File: src/rtl/shifter_seq_if.sv
// Request/result bundle for the sequential shifter.
// The master drives the request fields; the slave returns the result and status.
interface shifter_seq_if #(
   parameter int WIDTH = 32
);
   localparam int SHW = $clog2(WIDTH);

   logic             start;
   logic [2:0]       mode;
   logic [SHW-1:0]   amount;
   logic [WIDTH-1:0] B;
   logic [WIDTH-1:0] H;
   logic             C;
   logic             Z;
   logic             busy;
   logic             done;

   modport master (
      output start, mode, amount, B,
      input  H, C, Z, busy, done
   );

   modport slave (
      input  start, mode, amount, B,
      output H, C, Z, busy, done
   );
endinterface

File: src/rtl/shifter_seq.sv
// Iterative shift unit: captures an operand on start, then shifts up to STEP
// positions per clock, pulsing done when the registered H/C/Z are updated.
module shifter_seq #(
   parameter int WIDTH = 32,
   parameter int STEP  = 1
) (
   input logic         clk,
   input logic         rst,
   shifter_seq_if.slave bus
);
   localparam int          SHW    = $clog2(WIDTH);
   localparam int unsigned STEP_U = STEP;

   typedef enum logic [1:0] {
      IDLE,
      SHIFT,
      DONE
   } state_t;

   state_t           state;
   logic [WIDTH-1:0] work;
   logic [2:0]       mode_r;
   logic [SHW-1:0]   rem;
   logic             carry;

   logic [WIDTH-1:0] work_nxt;
   logic             carry_nxt;
   logic [SHW-1:0]   rem_nxt;
   logic             pass_op;
   logic             accept;

   // Modes 000, 110 and 111 all pass the operand through untouched.
   assign pass_op = (bus.mode == 3'b000) || (bus.mode[2:1] == 2'b11);
   assign accept  = bus.start && (state != SHIFT);

   // One clock's worth of shifting, unrolled as single-bit steps gated by rem.
   always_comb begin
      work_nxt  = work;
      carry_nxt = carry;
      for (int unsigned i = 0; i < STEP_U; i++) begin
         if (i < 32'(rem)) begin
            unique case (mode_r)
               3'b001: begin
                  carry_nxt = work_nxt[0];
                  work_nxt  = {1'b0, work_nxt[WIDTH-1:1]};
               end
               3'b010: begin
                  carry_nxt = work_nxt[WIDTH-1];
                  work_nxt  = {work_nxt[WIDTH-2:0], 1'b0};
               end
               3'b011: begin
                  carry_nxt = work_nxt[0];
                  work_nxt  = {work_nxt[WIDTH-1], work_nxt[WIDTH-1:1]};
               end
               3'b100: begin
                  carry_nxt = work_nxt[0];
                  work_nxt  = {work_nxt[0], work_nxt[WIDTH-1:1]};
               end
               3'b101: begin
                  carry_nxt = work_nxt[WIDTH-1];
                  work_nxt  = {work_nxt[WIDTH-2:0], work_nxt[WIDTH-1]};
               end
               default: ;
            endcase
         end
      end
      rem_nxt = (rem < SHW'(STEP)) ? '0 : rem - SHW'(STEP);
   end

   always_ff @(posedge clk or posedge rst) begin
      if (rst) begin
         state    <= IDLE;
         work     <= '0;
         mode_r   <= '0;
         rem      <= '0;
         carry    <= 1'b0;
         bus.H    <= '0;
         bus.C    <= 1'b0;
         bus.Z    <= 1'b1;
         bus.busy <= 1'b0;
         bus.done <= 1'b0;
      end else if (accept) begin
         work   <= bus.B;
         mode_r <= bus.mode;
         rem    <= bus.amount;
         carry  <= 1'b0;
         if (pass_op || (bus.amount == '0)) begin
            state    <= DONE;
            bus.H    <= bus.B;
            bus.C    <= 1'b0;
            bus.Z    <= (bus.B == '0);
            bus.busy <= 1'b0;
            bus.done <= 1'b1;
         end else begin
            state    <= SHIFT;
            bus.busy <= 1'b1;
            bus.done <= 1'b0;
         end
      end else begin
         unique case (state)
            SHIFT: begin
               work  <= work_nxt;
               carry <= carry_nxt;
               rem   <= rem_nxt;
               if (rem_nxt == '0) begin
                  state    <= DONE;
                  bus.H    <= work_nxt;
                  bus.C    <= carry_nxt;
                  bus.Z    <= (work_nxt == '0);
                  bus.busy <= 1'b0;
                  bus.done <= 1'b1;
               end
            end
            DONE: begin
               state    <= IDLE;
               bus.done <= 1'b0;
            end
            default: begin
               state    <= IDLE;
               bus.done <= 1'b0;
               bus.busy <= 1'b0;
            end
         endcase
      end
   end
endmodule

File: src/flat_wrapper.sv
// flat-port wrapper written by rule: the top's interface ports become plain ports
module shifter_seq_flat 
#(
   parameter int WIDTH = 32,
   parameter int STEP  = 1
)
  (clk, rst, bus_start, bus_mode, bus_amount, bus_B, bus_H, bus_C, bus_Z, bus_busy, bus_done);
  shifter_seq_if #(.WIDTH(WIDTH)) bus_i ();
  input logic clk;
  input logic rst;
  input wire logic [$bits(bus_i.start)-1:0] bus_start;
  input wire logic [$bits(bus_i.mode)-1:0] bus_mode;
  input wire logic [$bits(bus_i.amount)-1:0] bus_amount;
  input wire logic [$bits(bus_i.B)-1:0] bus_B;
  output wire logic [$bits(bus_i.H)-1:0] bus_H;
  output wire logic [$bits(bus_i.C)-1:0] bus_C;
  output wire logic [$bits(bus_i.Z)-1:0] bus_Z;
  output wire logic [$bits(bus_i.busy)-1:0] bus_busy;
  output wire logic [$bits(bus_i.done)-1:0] bus_done;
  assign bus_i.start = bus_start;
  assign bus_i.mode = bus_mode;
  assign bus_i.amount = bus_amount;
  assign bus_i.B = bus_B;
  assign bus_H = bus_i.H;
  assign bus_C = bus_i.C;
  assign bus_Z = bus_i.Z;
  assign bus_busy = bus_i.busy;
  assign bus_done = bus_i.done;
  shifter_seq #(.WIDTH(WIDTH), .STEP(STEP)) u_core (.clk(clk), .rst(rst), .bus(bus_i));
endmodule
File: config.mk
export PLATFORM = asap7
export DESIGN_NAME = shifter_seq_flat
export DESIGN_NICKNAME = d
export VERILOG_FILES = /design/src/rtl/shifter_seq_if.sv /design/src/rtl/shifter_seq.sv /design/src/flat_wrapper.sv
export SDC_FILE = /design/constraint.sdc
export NUM_CORES = 1
export LEC_CHECK = 0
export BUFFER_PORTS_ARGS = -buffer_cell BUFx2_ASAP7_75t_R
export CAP_MARGIN = 20
export CORE_MARGIN = 0.75
export CORE_UTILIZATION = 49
export CORNER = TC
export CTS_BUF_LIST = BUFx8_ASAP7_75t_R
export DETAILED_ROUTE_END_ITERATION = 8
export PLACE_DENSITY = 0.71
export SETUP_SLACK_MARGIN = 40.0
export SYNTH_ARGS = -nofsm -noshare
export SYNTH_HDL_FRONTEND = slang
export SYNTH_SLANG_ARGS = --single-unit
File: constraint.sdc
# times in ps, capacitances in fF
create_clock -name clk -period 490 [get_ports clk]
set_input_delay 98 -clock clk [delete_from_list [all_inputs] [get_ports clk]]
set_output_delay 98 -clock clk [all_outputs]
set_load 0.5 [all_outputs]
==> results of run 1 <==
-- final timing paths --
kind                            startpoint               end  slack [ps]  cells past startpoint
max                          u_core.rem[0]   u_core.bus.H[7]          71                      7
min                          bus_amount[4]     u_core.rem[4]          64                      2
max reg2reg                  u_core.rem[0]   u_core.bus.H[7]          71                      7
min reg2reg                u_core.bus.busy   u_core.bus.busy          69                      2
max in group asynchronous              rst  u_core.bus.H[10]         282                      3
min in group asynchronous              rst  u_core.bus.H[20]          77                      2
-- registers in the layout (all words and copies together) (netlist names) --
register         count
u_core.bus.C         1
u_core.bus.H        32
u_core.bus.Z         1
u_core.bus.busy      1
u_core.bus.done      1
u_core.carry         1
u_core.mode_r        3
u_core.rem           5
u_core.state         1
u_core.work         32
-- through the flow --
step | setup WS (ps) | cell area [µm²] | utilization | power [mW] | instances
after floorplan | 93.88 | 78.02 | - | 1.267 | 634
after global placement | 84.86 | 84.10 | 0.5622 | 1.380 | 771
after detailed placement | 79.56 | 84.10 | 0.5622 | 1.388 | 771
after CTS | 76.21 | 86.42 | 0.5777 | 1.541 | 787
after global routing | 60.35 | 86.42 | 0.5777 | 1.603 | 787
final | 70.72 | 86.42 | 0.5777 | 1.546 | 787
-- cell families (layout without fill, tap and decap cells) --
family                 Yosys count  after routing
AO/OA/AOI/OAI                  214            214
AND/OR/NAND/NOR                166            166
buffers and inverters           98            161
flip-flops                      78             78
other                            1             78
-- metal layers --
metal	up-vias	track usage	part of all wire
M4	62	0.02774	0.12
M5	0	0.03467	0.029
M7	-	0	0
M3	454	0.2117	0.49
M6	0	0	0
M1	2141	-	-
M2	3323	0.2669	0.36
-- worst reg2reg max path, stage delays in order (launching register included) --
cell and delay (ps):
DFFASRHQNx1 83, AND5x2 69, NOR3x1 76, OA211x2 78
AO21x1 24, AO21x1 29, NAND2x1 19, OA21x2 24
-- area by class of cell --
| cell class | instances | area, µm² | area share |
|---|---|---|---|
| Tie cell | 78 | 3.412 | 0.03948 |
| Multi-Input combinational cell | 380 | 39.26 | 0.4544 |
| Clock inverter | 5 | 0.3937 | 0.004555 |
| Inverter | 58 | 2.639 | 0.03054 |
| Tap cell | 90 | 2.624 | 0.03037 |
| Sequential cell | 78 | 29.57 | 0.3422 |
| Timing Repair Buffer | 87 | 6.590 | 0.07626 |
| Clock buffer | 11 | 1.925 | 0.02227 |
-- report_power, final --
| group | internal (mW) | leakage (nW) | switching, mW |
|---|---|---|---|
| Clock | 0.0802 | 3.06 | 0.0719 |
| Combinational | 0.474 | 39.0 | 0.473 |
| Sequential | 0.335 | 14.0 | 0.112 |
-- cells in the mapped netlist, drive strengths merged (14+ instances only) --
| cell | count | area share |
|---|---|---|
| DFFASRHQN | 78 | 0.40 |
| AO21 | 74 | 0.087 |
| INV | 58 | 0.035 |
| NAND2 | 57 | 0.067 |
| OA21 | 55 | 0.075 |
| BUF | 40 | 0.042 |
| NOR2 | 32 | 0.038 |
| OA22 | 24 | 0.047 |
| AND2 | 19 | 0.023 |
| OA211 | 15 | 0.023 |
| OR2 | 15 | 0.018 |
| OAI21 | 14 | 0.022 |
==> impl_metrics.py, run 1 <==
metrics = {
    "synthesis": {
        "synthCells": 557,
        "synth_compound_area_frac": 0.3186,
        "synthAdderAreaFrac": 0,
        "ys_warn_count": 1,
        "avgSynthCellArea_um2": 0.1340,
        "synthSimpleGateAreaFrac": 0.2072,
        "synth_comb_area_leader": "compound AO/OA/AOI/OAI gates",
        "ys_types": 37,
        "ys_ff_latch": 78,
        "synth-xor-area-share": 0,
        "syn-cell-area_um2": 74.65,
        "synthArstFlopShare": 1.000,
        "yosysSeqAreaShare": 0.3961,
        "synthFlopType": "DFFASRHQNx1",
    },
    "cells_and_area": {
        "mostFrequentLayoutCells": "BUFx2 (78), DFFASRHQNx1 (78), TIEHIx1 (78), AO21x1 (72), NAND2x1 (57)",
        "antenna_cells": 0,
        "syn2layout_area_growth_pct": 15.76,
        "fillers": 836,
        "finalNetCount": 735,
        "drive_above_1_share": 0.3458,
    },
    "timing": {
        "fin_skew_ps": 4.560,
        "drv_slew": 0,
        "rsz0062_at_grt": "no",
        "period_needed_ps": 419.3,
        "timing.slew.headroom": 0.3676,
        "min_period_over_period": 0.8557,
        "finalHoldViolCount": 0,
        "setup_viol": 0,
        "worst_pin_slew_ps": 202.4,
        "hold_ws_ps": 64.13,
        "final.setup.tns_ps": 0,
        "clock.fmax_mhz": 2385,
    },
    "cts": {
        "post_cts_resized": 0,
        "clock_latency_ps": 56,
        "cts_setup_buffers": 0,
        "hold_buffers": 0,
        "cts-htree-levels": 3,
        "cts_buffers": 9,
        "root_buffer": "BUFx8",
        "clkTransAtPathRegs_ps": 16,
        "clkSinkCount": 78,
        "clockBufferDepth": 2,
        "cts_tree": "built",
    },
    "setup_path": {
        "critPathMaxStageDelay_ps": 83,
        "crit_type": "reg2reg",
        "path_common_cell": "AO21x1",
        "crit_fanout": 19,
        "slowest_stage": "DFFASRHQNx1",
        "cp_num_buf_inv": 0,
        "start_kind": "flop",
        "worstSetupEndpointType": "flop",
        "path_cells": "AND5x2 -> NOR3x1 -> OA211x2 -> AO21x1 -> AO21x1 -> NAND2x1 -> OA21x2",
        "required_ps": 529,
        "critPathTopFamily": "simple AND/OR/NAND/NOR gates",
        "crit_arrival_ps": 458,
    },
    "floorplan": {
        "initial_core_util": 0.4990,
        "die_area_um2": 191.6,
        "die_w_um": 13.84,
        "io_pins": 79,
        "die_h_um": 13.84,
        "rows": 45,
        "core_um2": 149.6,
    },
    "grt": {
        "grt_pass1_wl_mm": 2.701,
        "grt_use_total": 0.1104,
        "grt_pass1_vias": 5284,
        "grt_max_degree": 44,
        "grt-ovfl-total": 0,
    },
    "drt": {
        "m4_length_um": 210,
        "vias": 5980,
        "m3WireLength_um": 829,
        "wl_per_cell_um": 2.172,
        "wl_m2_um": 619,
        "drt-initial-drc-count": 229,
        "first_pass_iters": 5,
        "drcViolationCount": 0,
        "detail-route-antenna-nets": 0,
        "wirelength_mm": 1.709,
        "vias_per_cell": 7.598,
    },
    "power_and_ir_drop": {
        "power.leakage_nw": 56.05,
        "ir_worst_vdd_uv": 3686,
        "power_density_nw_per_um2": 17890,
    },
    "run_status": {
        "outcome": "finished clean",
    },
    "placed_design": {
        "port_buffers": 78,
        "gp_congestion": 0.6072,
        "dp.final_hpwl_mm": 1.269,
    },
    "worst_hold_path": {
        "min_path_type": "in2reg",
    },
    "run": {
        "drv_cap": 0,
    },
}
Note: power is estimated with default switching activity, not from simulation.
==> run 2, diff against run 1 <==
--- a/config.mk
+++ b/config.mk
@@ -8,11 +8,11 @@
 export BUFFER_PORTS_ARGS = -buffer_cell BUFx2_ASAP7_75t_R
 export CAP_MARGIN = 20
 export CORE_MARGIN = 0.75
-export CORE_UTILIZATION = 49
+export CORE_UTILIZATION = 45
 export CORNER = TC
 export CTS_BUF_LIST = BUFx8_ASAP7_75t_R
 export DETAILED_ROUTE_END_ITERATION = 8
-export PLACE_DENSITY = 0.71
+export PLACE_DENSITY = 0.66
 export SETUP_SLACK_MARGIN = 40.0
 export SYNTH_ARGS = -nofsm -noshare
 export SYNTH_HDL_FRONTEND = slang
==> run 2 against run 1 <==
Core utilization down 4.7 points. First-iteration DRC count shrank 21%. Hold slack better by 1.6 ps. Largest power group unchanged. Fmax rose by 0.76%.
==> impl_metrics.py, run 2 (synthesized netlist as in run 1, its figures left out) <==
metrics = {
    "cells_and_area": {
        "drive_above_1_share": 0.3462,
        "largestRegisters": "u_core.bus.H (32), u_core.work (32), u_core.rem (5)",
        "mostFrequentLayoutCells": "BUFx2 (78), DFFASRHQNx1 (78), TIEHIx1 (78), AO21x1 (72), NAND2x1 (57)",
        "instances_no_fill": 793,
        "antenna_cells": 0,
        "fillers": 874,
        "finalNetCount": 737,
        "syn2layout_area_growth_pct": 15.84,
    },
    "placed_design": {
        "place_inst": 777,
        "port_buffers": 78,
        "dp.final_hpwl_mm": 1.337,
        "pre_cts_slack_ps": 84.91,
        "gp_congestion": 0.6312,
    },
    "grt": {
        "grt_use_m2": 0.2666,
        "grt_max_degree": 44,
        "grt-ovfl-total": 0,
        "grt_pass1_wl_mm": 2.853,
        "top_usage_layer": "M2",
        "grt_use_total": 0.1082,
        "grt_pass1_vias": 5363,
        "use_m3": 0.2115,
        "m4_usage": 0.02264,
    },
    "setup_path": {
        "path_common_cell": "AND4x1",
        "start_kind": "flop",
        "critPathMaxStageDelay_ps": 105,
        "worstSetupEndpointType": "flop",
        "crit_type": "reg2reg",
        "path_cells": "INVx1 -> OR3x1 -> AND2x2 -> OA211x2 -> AND4x1 -> OA222x2 -> AND4x1 -> AO21x2",
        "slowest_stage": "DFFASRHQNx1",
        "crit_arrival_ps": 453,
        "ff2ff_setup_slack_ps": 74,
        "cp_num_buf_inv": 1,
        "required_ps": 527,
        "crit_fanout": 23,
        "critPathTopFamily": "simple AND/OR/NAND/NOR gates",
    },
    "timing": {
        "setup_ws_ps": 73.88,
        "period_needed_ps": 416.1,
        "timing.slew.headroom": 0.4108,
        "clock.fmax_mhz": 2403,
        "rsz0062_at_grt": "no",
        "finalHoldViolCount": 0,
        "min_period_over_period": 0.8492,
        "final.setup.tns_ps": 0,
        "setup_viol": 0,
        "fin_skew_ps": 2.936,
        "worst_pin_slew_ps": 188.5,
        "drv_slew": 0,
    },
    "floorplan": {
        "core_um2": 163.1,
        "initial_core_util": 0.4577,
        "die_h_um": 14.38,
        "die_w_um": 14.38,
        "die_area_um2": 206.8,
        "rows": 47,
        "io_pins": 79,
    },
    "cts": {
        "cts_setup_buffers": 0,
        "clockBufferDepth": 2,
        "cts_tree": "built",
        "cts-htree-levels": 3,
        "hold_buffers": 0,
        "clock_latency_ps": 54,
        "clkTransAtPathRegs_ps": 17,
        "cts_buffers": 9,
        "post_cts_resized": 0,
        "root_buffer": "BUFx8",
        "clkSinkCount": 78,
    },
    "drt": {
        "vias_per_cell": 7.494,
        "wirelength_mm": 1.799,
        "wl_per_cell_um": 2.269,
        "vias": 5943,
        "first_pass_iters": 4,
        "detail-route-antenna-nets": 0,
        "drcViolationCount": 0,
        "drt-initial-drc-count": 180,
    },
    "power_and_ir_drop": {
        "power_density_nw_per_um2": 17900,
        "ir_worst_vdd_uv": 4234,
        "power.leakage_nw": 55.88,
        "totalPowerFinal_mw": 1.548,
    },
    "run": {
        "drv_cap": 0,
    },
    "worst_hold_path": {
        "min_path_type": "in2async",
    },
    "run_status": {
        "outcome": "finished clean",
    },
}
run 2: metal layers:
layer	wire length, µm	vias to the layer above
M6	3	0
M3	866	434
M2	695	3297
M5	54	2
M7	0	-
M1	-	2145
M4	180	65
run 2: through the flow:
step,cell area [µm²],hold WS [ps],util
after floorplan,78.02,65.50,-
after global routing,86.47,63.30,0.5302
after global placement,84.27,67.93,0.5167
after detailed placement,84.27,68.58,0.5167
after CTS,86.47,63.86,0.5302
final,86.47,65.70,0.5302
run 2: cell type report:
cell class / count / area, µm² / share of cell area
Clock buffer: 10 / 1.750 / 0.02023
Multi-Input combinational cell: 380 / 39.26 / 0.4541
Timing Repair Buffer: 89 / 6.648 / 0.07688
Sequential cell: 78 / 29.57 / 0.3419
Clock inverter: 6 / 0.4520 / 0.005227
Tie cell: 78 / 3.412 / 0.03945
Tap cell: 94 / 2.741 / 0.03170
Inverter: 58 / 2.639 / 0.03052
run 2: power by group:
group	total, mW	switching, mW	internal [mW]
Combinational	0.953	0.478	0.475
Sequential	0.449	0.114	0.335
Clock	0.145	0.0713	0.0742
run 2: worst register-to-register path, stage by stage (launching register included):
cell	delay (ps)
DFFASRHQNx1	105
INVx1	41
OR3x1	27
AND2x2	56
OA211x2	53
AND4x1	31
OA222x2	35
AND4x1	31
AO21x2	21
run 2: worst paths after layout:
kind,from,endpoint,cells past startpoint
max in group asynchronous,rst,u_core.rem[4],3
setup / recovery,u_core.mode_r[2],u_core.bus.Z,8
min in group clk,bus_amount[4],u_core.rem[4],2
setup reg to reg,u_core.mode_r[2],u_core.bus.Z,8
hold reg to reg,u_core.carry,u_core.carry,2
hold / removal,rst,u_core.bus.H[31],2
